`config.mk`:
```
export PLATFORM = asap7
export DESIGN_NAME = multicycle_control
export DESIGN_NICKNAME = d
export VERILOG_FILES = /design/src/rtl/multicycle_control_pkg.sv /design/src/rtl/multicycle_control.sv
export SDC_FILE = /design/constraint.sdc
export NUM_CORES = 1
export LEC_CHECK = 0
export BUFFER_PORTS_ARGS = -buffer_cell BUFx2_ASAP7_75t_R
export CORE_UTILIZATION = 45
export CORNER = TC
export DETAILED_ROUTE_END_ITERATION = 16
export PLACE_DENSITY = 0.76
export SYNTH_ARGS = -nofsm -noshare
export SYNTH_HDL_FRONTEND = slang
export SYNTH_SLANG_ARGS = --single-unit
```
`constraint.sdc`:
```
# times in ps, capacitances in fF
create_clock -name clk -period 630 [get_ports clk]
set_input_delay 31.5 -clock clk [delete_from_list [all_inputs] [get_ports clk]]
set_output_delay 31.5 -clock clk [all_outputs]
set_load 0.5 [all_outputs]
```
`src/rtl/multicycle_control_pkg.sv`:
```
// Shared MIPS definitions: opcode constants, ALUOp encodings consumed by
// ALUControlUnit, datapath mux encodings and the controller state codes.
// Ports: none (package).
package multicycle_control_pkg;

    localparam logic [5:0] OP_R    = 6'd0;
    localparam logic [5:0] OP_J    = 6'd2;
    localparam logic [5:0] OP_BEQ  = 6'd4;
    localparam logic [5:0] OP_ADDI = 6'd8;
    localparam logic [5:0] OP_LW   = 6'd35;
    localparam logic [5:0] OP_SW   = 6'd43;

    localparam logic [1:0] ALUOP_ADD   = 2'b00;
    localparam logic [1:0] ALUOP_SUB   = 2'b01;
    localparam logic [1:0] ALUOP_FUNCT = 2'b10;

    localparam logic [1:0] PCSRC_ALU    = 2'b00;
    localparam logic [1:0] PCSRC_ALUOUT = 2'b01;
    localparam logic [1:0] PCSRC_JUMP   = 2'b10;

    localparam logic [1:0] SRCB_REGB    = 2'b00;
    localparam logic [1:0] SRCB_FOUR    = 2'b01;
    localparam logic [1:0] SRCB_IMM     = 2'b10;
    localparam logic [1:0] SRCB_IMM_SH2 = 2'b11;

    typedef enum logic [3:0] {
        ST_FETCH  = 4'd0,
        ST_DECODE = 4'd1,
        ST_MEMADR = 4'd2,
        ST_MEMRD  = 4'd3,
        ST_MEMWB  = 4'd4,
        ST_MEMWR  = 4'd5,
        ST_EXEC   = 4'd6,
        ST_RCOMP  = 4'd7,
        ST_BRANCH = 4'd8,
        ST_JUMP   = 4'd9,
        ST_ADDIEX = 4'd10,
        ST_ADDIWB = 4'd11
    } state_t;

endpackage

```
`src/rtl/multicycle_control.sv`:
```
// Multicycle MIPS main controller (Moore FSM).
// Ports:
//   clk, reset        - rising-edge clock, synchronous active-high reset
//   Op[5:0]           - IR[31:26], examined in DECODE / MEMADR
//   MemReady          - memory access completes this cycle
//   PCWrite .. RegDst - single-bit datapath controls
//   PCSource, ALUOp, ALUSrcB - 2-bit datapath mux / ALU controls
//   State[3:0]        - current state code (debug)
//   Illegal           - one-cycle pulse when DECODE sees an unsupported opcode
//
// state  | meaning
// -------+--------------------------------------------------
// FETCH  | read instruction, PC+4; waits for MemReady
// DECODE | register read, branch target into ALUOut
// MEMADR | effective address for lw/sw
// MEMRD  | data read; waits for MemReady
// MEMWB  | load result to rt
// MEMWR  | data write; waits for MemReady
// EXEC   | R-type ALU operation
// RCOMP  | R-type result to rd
// BRANCH | beq compare, conditional PC update
// JUMP   | PC <= jump target
// ADDIEX | rs + sign-ext imm
// ADDIWB | addi result to rt
// 12-15  | unreachable; all outputs 0, return to FETCH
import multicycle_control_pkg::*;

module multicycle_control (
    input  logic       clk,
    input  logic       reset,
    input  logic [5:0] Op,
    input  logic       MemReady,
    output logic       PCWrite,
    output logic       PCWriteCond,
    output logic       IorD,
    output logic       MemRead,
    output logic       MemWrite,
    output logic       MemtoReg,
    output logic       IRWrite,
    output logic       ALUSrcA,
    output logic       RegWrite,
    output logic       RegDst,
    output logic [1:0] PCSource,
    output logic [1:0] ALUOp,
    output logic [1:0] ALUSrcB,
    output logic [3:0] State,
    output logic       Illegal
);

    state_t r_state;
    state_t w_next_state;

    always_ff @(posedge clk) begin
        if (reset) begin
            r_state <= ST_FETCH;
        end else begin
            r_state <= w_next_state;
        end
    end

    always_comb begin
        w_next_state = ST_FETCH;
        PCWrite      = 1'b0;
        PCWriteCond  = 1'b0;
        IorD         = 1'b0;
        MemRead      = 1'b0;
        MemWrite     = 1'b0;
        MemtoReg     = 1'b0;
        IRWrite      = 1'b0;
        ALUSrcA      = 1'b0;
        RegWrite     = 1'b0;
        RegDst       = 1'b0;
        PCSource     = PCSRC_ALU;
        ALUOp        = ALUOP_ADD;
        ALUSrcB      = SRCB_REGB;
        Illegal      = 1'b0;

        case (r_state)
            ST_FETCH: begin
                MemRead = 1'b1;
                ALUSrcB = SRCB_FOUR;
                // The instruction latch and PC+4 only commit on the completing
                // cycle; suppressed during reset so nothing is written then.
                IRWrite = MemReady && !reset;
                PCWrite = MemReady && !reset;
                w_next_state = MemReady ? ST_DECODE : ST_FETCH;
            end
            ST_DECODE: begin
                ALUSrcB = SRCB_IMM_SH2;
                case (Op)
                    OP_R:          w_next_state = ST_EXEC;
                    OP_LW, OP_SW:  w_next_state = ST_MEMADR;
                    OP_BEQ:        w_next_state = ST_BRANCH;
                    OP_J:          w_next_state = ST_JUMP;
                    OP_ADDI:       w_next_state = ST_ADDIEX;
                    default: begin
                        w_next_state = ST_FETCH;
                        Illegal      = !reset;
                    end
                endcase
            end
            ST_MEMADR: begin
                ALUSrcA = 1'b1;
                ALUSrcB = SRCB_IMM;
                if (Op == OP_LW) begin
                    w_next_state = ST_MEMRD;
                end else if (Op == OP_SW) begin
                    w_next_state = ST_MEMWR;
                end else begin
                    w_next_state = ST_FETCH;
                end
            end
            ST_MEMRD: begin
                MemRead = 1'b1;
                IorD    = 1'b1;
                w_next_state = MemReady ? ST_MEMWB : ST_MEMRD;
            end
            ST_MEMWB: begin
                RegWrite = 1'b1;
                MemtoReg = 1'b1;
                w_next_state = ST_FETCH;
            end
            ST_MEMWR: begin
                MemWrite = 1'b1;
                IorD     = 1'b1;
                w_next_state = MemReady ? ST_FETCH : ST_MEMWR;
            end
            ST_EXEC: begin
                ALUSrcA = 1'b1;
                ALUOp   = ALUOP_FUNCT;
                w_next_state = ST_RCOMP;
            end
            ST_RCOMP: begin
                RegWrite = 1'b1;
                RegDst   = 1'b1;
                w_next_state = ST_FETCH;
            end
            ST_BRANCH: begin
                ALUSrcA     = 1'b1;
                ALUOp       = ALUOP_SUB;
                PCWriteCond = 1'b1;
                PCSource    = PCSRC_ALUOUT;
                w_next_state = ST_FETCH;
            end
            ST_JUMP: begin
                PCWrite  = 1'b1;
                PCSource = PCSRC_JUMP;
                w_next_state = ST_FETCH;
            end
            ST_ADDIEX: begin
                ALUSrcA = 1'b1;
                ALUSrcB = SRCB_IMM;
                w_next_state = ST_ADDIWB;
            end
            ST_ADDIWB: begin
                RegWrite = 1'b1;
                w_next_state = ST_FETCH;
            end
            default: begin
                w_next_state = ST_FETCH;
            end
        endcase
    end

    assign State = r_state;

endmodule

```
==> results.txt, run 1 <==
----------------------------------------------------
[Setup path]
  Crit. Startpoint ... State[3]
  Delay of the slowest cell on the worst path ... 105 ps
  Endpoint of the worst-slack reg-to-reg timing path ... State[0]
  Arrival time of the worst setup path ... 288 ps
  Worst path bufs/invs ... 2
  Crit path max-delay cell type ... DFFHQNx1_ASAP7_75t_R
  Minimum setup slack among reg-to-reg paths ... 360 ps
  Startpoint kind of the worst setup timing path ... register
  R2R Path Start ... State[3]
  Critical path capture point type ... output pin
  Critical path depth in cells ... 5
  Worst path cell trace ... INVx6, OR4x1, NOR2x1, AND4x1, BUFx2
  Critical path destination ... Illegal
  Worst Reg-to-Reg Cells ... 5
  Family of cells with the greatest summed delay on the critical path ... simple AND/OR/NAND/NOR gates
  Highest fanout seen on the critical path ... 16
  Path type of the worst setup path ... reg -> out
  Required time at the endpoint of the critical path ... 599 ps

[Yosys]
  Most common flop cell mapped by yosys ... DFFHQNx1_ASAP7_75t_R
  Cells taking the most area after synthesis ... DFFHQNx1_ASAP7_75t_R 14%, AND2x2_ASAP7_75t_R 9.1%, OA21x2_ASAP7_75t_R 8.3%
  Area fraction of the dominant cell type after synthesis ... 13.5%
  Average cell area after synthesis ... 0.104 um^2
  Cells after synthesis ... 83
  Number of synthesized register bits ... 4
  Synthesized cell area ... 8.63 um^2
  Count of unique library cells instantiated by Yosys ... 27
  Synth Net Count ... 92
  Cell type with the highest aggregate area in the netlist ... DFFHQNx1_ASAP7_75t_R
  Seq/Total Area, Yosys ... 13.5%
  Synth async-reset ratio ... 0%
  Warnings, synthesis ... 1

[Cells and area]
  Area Overhead vs Synth ... 27.7%
  Commonest cells after routing, fill and taps aside ... 32 x BUFx2_ASAP7_75t_R, 9 x AND2x2_ASAP7_75t_R, 8 x AND3x1_ASAP7_75t_R
  Flip-flop count of the largest register, all copies and words added ... 4
  Ant diodes ... 0
  Most common library cell in the layout ignoring fill and taps ... BUFx2_ASAP7_75t_R
  # nets final ... 118
  Post-layout util ... 63.0%
  Final-layout fill cell count ... 114
  Fraction of layout instances using a drive strength above 1 ... 57.9%
  Final cell count without fillers ... 137

[Die]
  Placeable core area ... 17.5 um^2
  Row Count ... 15
  Floorplan die area ... 40.7 um^2
  Effective utilization at floorplan ... 49.3%
  Width of the die ... 6.38 um
  Die Height ... 6.38 um
  Count of boundary I/O pins ... 30

[Placed design]
  Routability cong. ... 0.501
  Number of instances in the placed design ... 134
  HPWL Detailed ... 165 um
  Count of buffers from port buffering ... 29

[Clock tree]
  Total clock buffers created by CTS ... 3
  TritonCTS clock tree ... built
  Total clock sinks ... 4
  Clock edge transition at the registers on the reported setup and hold paths ... 10 ps
  Insertion delay of the later-clocked pin in the worst-skew pair ... 34 ps
  Maximum level of the CTS H-tree ... 1
  Root buffer cell ... BUFx2_ASAP7_75t_R
  Buffer count from post-CTS setup fixing ... 0
  Post-CTS sizing ... 0
  Maximum count of clock buffers along a single path ... 2
  Hold Buf Count CTS ... 0

[GRT]
  Pin count of the biggest net entering global routing ... 17
  Tot GR Track Use ... 6.14%
  Grt ovf ... 0
  Global-route wire length before repair ... 335 um
  Via count of the first global-routing pass ... 798

[Job]
  Number of max-cap violations ... 0

[STA]
  Post-route fraction of the period consumed by the critical path ... 50.7%
  Actual slew at the worst max-slew pin ... 131 ps
  Final count of hold timing violations ... 0
  Period minus WS final ... 320 ps
  Final Hold Slack ... 14.0 ps
  Final Max Tran Viols ... 0
  Setup clock skew after layout ... 1.23 ps
  Setup repair after global routing missed its margin ... false
  Highest achievable clock rate ... 3130 MHz
  Worst slew slack as a fraction of its limit ... 59.2%
  Setup violators final ... 0
  Sum Neg Setup Slack ... 0 ps

[Detailed routing]
  DR vias ... 861
  Via density per instance ... 6.28
  DRT antenna net count ... 0
  Final routed wirelength across all metal layers ... 197 um
  Total iterations of the first detailed-routing run ... 3
  Mean routed wirelength per cell ... 1.44 um
  Number of design-rule violations left by the first detailed-router iteration ... 26
  DRC Markers ... 0

[Power]
  Final total power ... 0.0000225 W
  Worst-case vdd ir drop ... 0.605 mV
  P_leak ... 11.7 nW
  Total power per unit cell area ... 2040 mW/mm^2

[Hold path]
  Tightest Hold Check Type ... in -> reg

[Run status]
  Outcome ... completed

----------------------------------------------------
-- area by class of cell --
class	count	area [um^2]	share of cell area (%)
Multi-Input combinational cell	61	6.07	55.0
Tap cell	30	0.875	7.94
Inverter	10	0.583	5.29
Clock buffer	3	0.219	1.98
Timing Repair Buffer	29	2.11	19.2
Sequential cell	4	1.17	10.6
-- logic make-up (layout without fill, tap and decap cells) --
logic type | Yosys count | in the layout | synth area share (%)
xor gates and xnor gates | 1 | 1 | 1.86
and+or+nand+nor | 39 | 39 | 41.6
DFF | 4 | 4 | 13.5
buffers and inverters | 18 | 42 | 16.2
AOI/OAI and AO/OA | 21 | 21 | 26.9
-- metal layers --
layer	vias up	GRT usage [%]	routed length (um)
M4	26	1.53	17
M5	0	3.02	14
M3	63	13.0	102
M6	0	0	0
M7	-	0	0
M2	436	12.4	62
M1	336	-	-
-- power breakdown --
part / internal, W / total, W / switching (W)
Sequential: 0.00000779 / 0.00000832 / 0.000000534
Clock: 0.00000478 / 0.00000764 / 0.00000286
Combinational: 0.00000353 / 0.00000650 / 0.00000295
Total: 0.0000161 / 0.0000225 / 0.00000634
-- per-stage QoR --
| stage | cell area (um^2) | setup WS (ps) |
|---|---|---|
| 2_1_floorplan | 8.63 | 404 |
| 3_3_place_gp | 10.8 | 352 |
| 3_5_place_dp | 10.8 | 349 |
| 4_1_cts | 11.0 | 311 |
| 5_1_grt | 11.0 | 301 |
| 6_report | 11.0 | 310 |
-- cells in the mapped netlist (3+ instances only) --
master                n
OA21x2_ASAP7_75t_R    7
INVx1_ASAP7_75t_R     6
DFFHQNx1_ASAP7_75t_R  4
OR3x1_ASAP7_75t_R     4
AND3x1_ASAP7_75t_R    8
BUFx2_ASAP7_75t_R     4
NAND2x1_ASAP7_75t_R   4
OR2x2_ASAP7_75t_R     4
AND2x2_ASAP7_75t_R    9
BUFx6f_ASAP7_75t_R    3
AO21x1_ASAP7_75t_R    4
NOR2x1_ASAP7_75t_R    3
OA211x2_ASAP7_75t_R   4
OR4x1_ASAP7_75t_R     3
-- worst min path at each step --
stage / cells after the start / end / startpoint / slack, ps
6_report: 2 / State[3] / reset / 14
2_1_floorplan: 1 / State[3] / reset / 27
4_1_cts: 2 / State[3] / reset / 14
5_1_grt: 2 / State[3] / reset / 14
3_5_place_dp: 2 / State[3] / reset / 51
3_3_place_gp: 2 / State[3] / reset / 50
No activity file was read; power rests on OpenSTA's default activity.
==> run 2, diff against run 1 <==
--- a/config.mk
+++ b/config.mk
@@ -6,7 +6,7 @@
 export NUM_CORES = 1
 export LEC_CHECK = 0
 export BUFFER_PORTS_ARGS = -buffer_cell BUFx2_ASAP7_75t_R
-export CORE_UTILIZATION = 45
+export CORE_UTILIZATION = 43
 export CORNER = TC
 export DETAILED_ROUTE_END_ITERATION = 16
 export PLACE_DENSITY = 0.76
==> constraint.sdc (replaced) <==
# times in ps, capacitances in fF
create_clock -name clk -period 280 [get_ports clk]
set_input_delay 14 -clock clk [delete_from_list [all_inputs] [get_ports clk]]
set_output_delay 14 -clock clk [all_outputs]
set_load 0.5 [all_outputs]
==> run 2 against run 1 <==
  * Utilization down 3.2 points
  * Register-to-register slack worse by 310 ps
  * Worst setup slack worse by 300 ps
==> results.txt, run 2 (synthesis gave the netlist of run 1 again) <==
----------------------------------------------------
[Power]
  Total power per unit cell area ... 4490 mW/mm^2 (+120%)
  P_leak ... 12.4 nW (+6.3%)
  Worst-case vdd ir drop ... 1.43 mV (+140%)

[Setup path]
  Family of cells with the greatest summed delay on the critical path ... simple AND/OR/NAND/NOR gates
  Worst path bufs/invs ... 2 (unchanged)
  Startpoint kind of the worst setup timing path ... register
  Required time at the endpoint of the critical path ... 266 ps (-333 ps)
  Delay of the slowest cell on the worst path ... 71 ps (-33 ps)
  Crit path max-delay cell type ... DFFHQNx2_ASAP7_75t_R
  Path type of the worst setup path ... reg -> out
  Minimum setup slack among reg-to-reg paths ... 51 ps (-309 ps)
  Arrival time of the worst setup path ... 253 ps (-35 ps)
  Cell seen most often among critical-path stages ... AND3x1_ASAP7_75t_R
  Critical path capture point type ... output pin
  R2R Path Start ... State[1]
  Crit. Startpoint ... State[0]
  Worst path cell trace ... BUFx3, AND2x2, AND3x1, AND3x1, OR2x2, BUFx2
  Highest fanout seen on the critical path ... 8 (-8)
  Endpoint of the worst-slack reg-to-reg timing path ... State[2]
  Worst Reg-to-Reg Cells ... 5 (unchanged)

[Hold path]
  Worst Hold Depth ... 3 (+1)
  Tightest Hold Check Type ... in -> reg
  Hold path startpoint ... reset
  Hold Crit Endpoint ... State[3]

[Detailed routing]
  Number of design-rule violations left by the first detailed-router iteration ... 40 (+54%)
  Total iterations of the first detailed-routing run ... 4 (+1)
  DRT antenna net count ... 0 (unchanged)
  DR vias ... 829 (-3.7%)
  Via density per instance ... 5.80 (-7.8%)
  Final routed wirelength across all metal layers ... 192 um (-2.5%)
  DRC Markers ... 0 (unchanged)
  Mean routed wirelength per cell ... 1.34 um (-6.6%)

[GRT]
  Global-route wire length before repair ... 326 um (-2.7%)
  M4 track utilization from global routing ... 1.70% (+0.17 points)
  Routing layer with the top usage in global route ... M2
  M2 Track Usage GR ... 12.5% (+0.13 points)
  Tot GR Track Use ... 5.78% (-0.36 points)
  Pin count of the biggest net entering global routing ... 16 (-1)
  Grt ovf ... 0 (unchanged)
  Fraction of M3 tracks used by global routing ... 11.7% (-1.2 points)
  Via count of the first global-routing pass ... 775 (-2.9%)

[Clock tree]
  Buffer count from post-CTS setup fixing ... 0 (unchanged)
  Root buffer cell ... BUFx2_ASAP7_75t_R
  Insertion delay of the later-clocked pin in the worst-skew pair ... 34 ps (about the same)
  Total clock buffers created by CTS ... 3 (unchanged)
  Maximum level of the CTS H-tree ... 1 (unchanged)
  Maximum count of clock buffers along a single path ... 2 (unchanged)
  TritonCTS clock tree ... built
  Clock edge transition at the registers on the reported setup and hold paths ... 10 ps (about the same)
  Total clock sinks ... 4 (unchanged)

[Cells and area]
  # nets final ... 122 (+3.4%)
  Final-layout fill cell count ... 141 (+24%)
  Ant diodes ... 0 (unchanged)
  Area Overhead vs Synth ... 32.6%
  Flip-flop count of the largest register, all copies and words added ... 4 (unchanged)
  Final cell count without fillers ... 143 (+4.4%)
  Fraction of layout instances using a drive strength above 1 ... 61.3% (+3.3 points)
  Commonest cells after routing, fill and taps aside ... 33 x BUFx2_ASAP7_75t_R, 9 x AND2x2_ASAP7_75t_R, 8 x AND3x1_ASAP7_75t_R
  Area of all placed cells without fillers ... 11.4 um^2 (+3.8%)
  Most common library cell in the layout ignoring fill and taps ... BUFx2_ASAP7_75t_R

[STA]
  Worst slew slack as a fraction of its limit ... 83.0% (+24 points)
  Setup repair after global routing missed its margin ... false
  Actual slew at the worst max-slew pin ... 54.4 ps (-76.3 ps)
  Period minus WS final ... 267 ps
  Highest achievable clock rate ... 3750 MHz
  Post-route fraction of the period consumed by the critical path ... 95.3%
  Final Max Tran Viols ... 0 (unchanged)
  Sum Neg Setup Slack ... 0 ps (unchanged)
  Setup violators final ... 0 (unchanged)
  Final count of hold timing violations ... 0 (unchanged)
  Setup clock skew after layout ... 1.04 ps (-0.188 ps)
  Worst Setup Slack, final ... 13.1 ps (-297 ps)

[Die]
  Die Height ... 6.48 um (+1.6%)
  Effective utilization at floorplan ... 45.1% (-4.2 points)
  Floorplan die area ... 42.0 um^2 (+3.2%)
  Count of boundary I/O pins ... 30 (unchanged)
  Row Count ... 16 (+1)
  Width of the die ... 6.48 um (+1.6%)
  Placeable core area ... 19.1 um^2 (+9.3%)

[Placed design]
  Number of instances in the placed design ... 139 (+3.7%)
  Worst slack at placement ... 36.6 ps (-313 ps)
  Placed Area ... 11.1 um^2 (+3.0%)
  HPWL Detailed ... 166 um (+0.97%)
  Count of buffers from port buffering ... 29 (unchanged)
  Routability cong. ... 0.489 (-2.3%)

[Job]
  Number of max-cap violations ... 0 (unchanged)

[Run status]
  Outcome ... completed

----------------------------------------------------
[run 2: changes by cell type in the layout (fill, tap and decap cells not counted), sizes merged]
cell	change
BUF	+4
[run 2: what timing repair did]
item | CTS | global route
hold buffers | 1 | 0
endpoints found under the hold margin | 1 | 0
resized for setup | 0 | 2
endpoints found under the setup margin | 0 | 2
[run 2: cell type report]
class | instances | area [um^2] | area share, %
flip-flops and latches | 4 | 1.20 | 10.4
well taps | 32 | 0.933 | 8.15
multi-input cells | 61 | 6.07 | 53.0
repair buffers | 33 | 2.45 | 21.4
inverters | 10 | 0.583 | 5.10
clock buffers | 3 | 0.219 | 1.91
[run 2: layer usage]
layer	vias up	wire, um
M1	344	-
M2	421	72
M3	48	94
M4	16	17
M5	0	6
M6	0	0
M7	-	0
[run 2: worst register-to-register path, stage by stage (launching register included)]
cell and delay [ps]:
DFFHQNx2_ASAP7_75t_R 76, INVx3_ASAP7_75t_R 17, OR4x1_ASAP7_75t_R 56, OR3x1_ASAP7_75t_R 40, OAI21x1_ASAP7_75t_R 9, OA21x2_ASAP7_75t_R 21
[run 2: how the worst max path moves through the flow]
stage / to / cells after the start
finish: PCWrite / 6
detailed placement: State[2] / 5
floorplan: State[2] / 6
global placement: State[3] / 5
CTS: PCWrite / 6
global route: PCWrite / 6
[run 2: power breakdown]
part	total [W]	leakage, nW	switching (W)	internal, W
clock	0.0000175	0.205	0.00000672	0.0000108
sequential	0.0000184	0.988	0.000000766	0.0000176
combinational	0.0000155	11.2	0.00000703	0.00000845
total	0.0000513	12.4	0.0000145	0.0000368
[run 2: per-stage QoR]
step	hold slack (ps)	total power (W)	util, %
floorplan	9.69	0.0000287	-
global placement	32.9	0.0000339	58.2
detailed placement	32.6	0.0000340	58.2
CTS	11.0	0.0000516	59.7
global route	12.5	0.0000532	59.8
finish	10.9	0.0000513	59.8
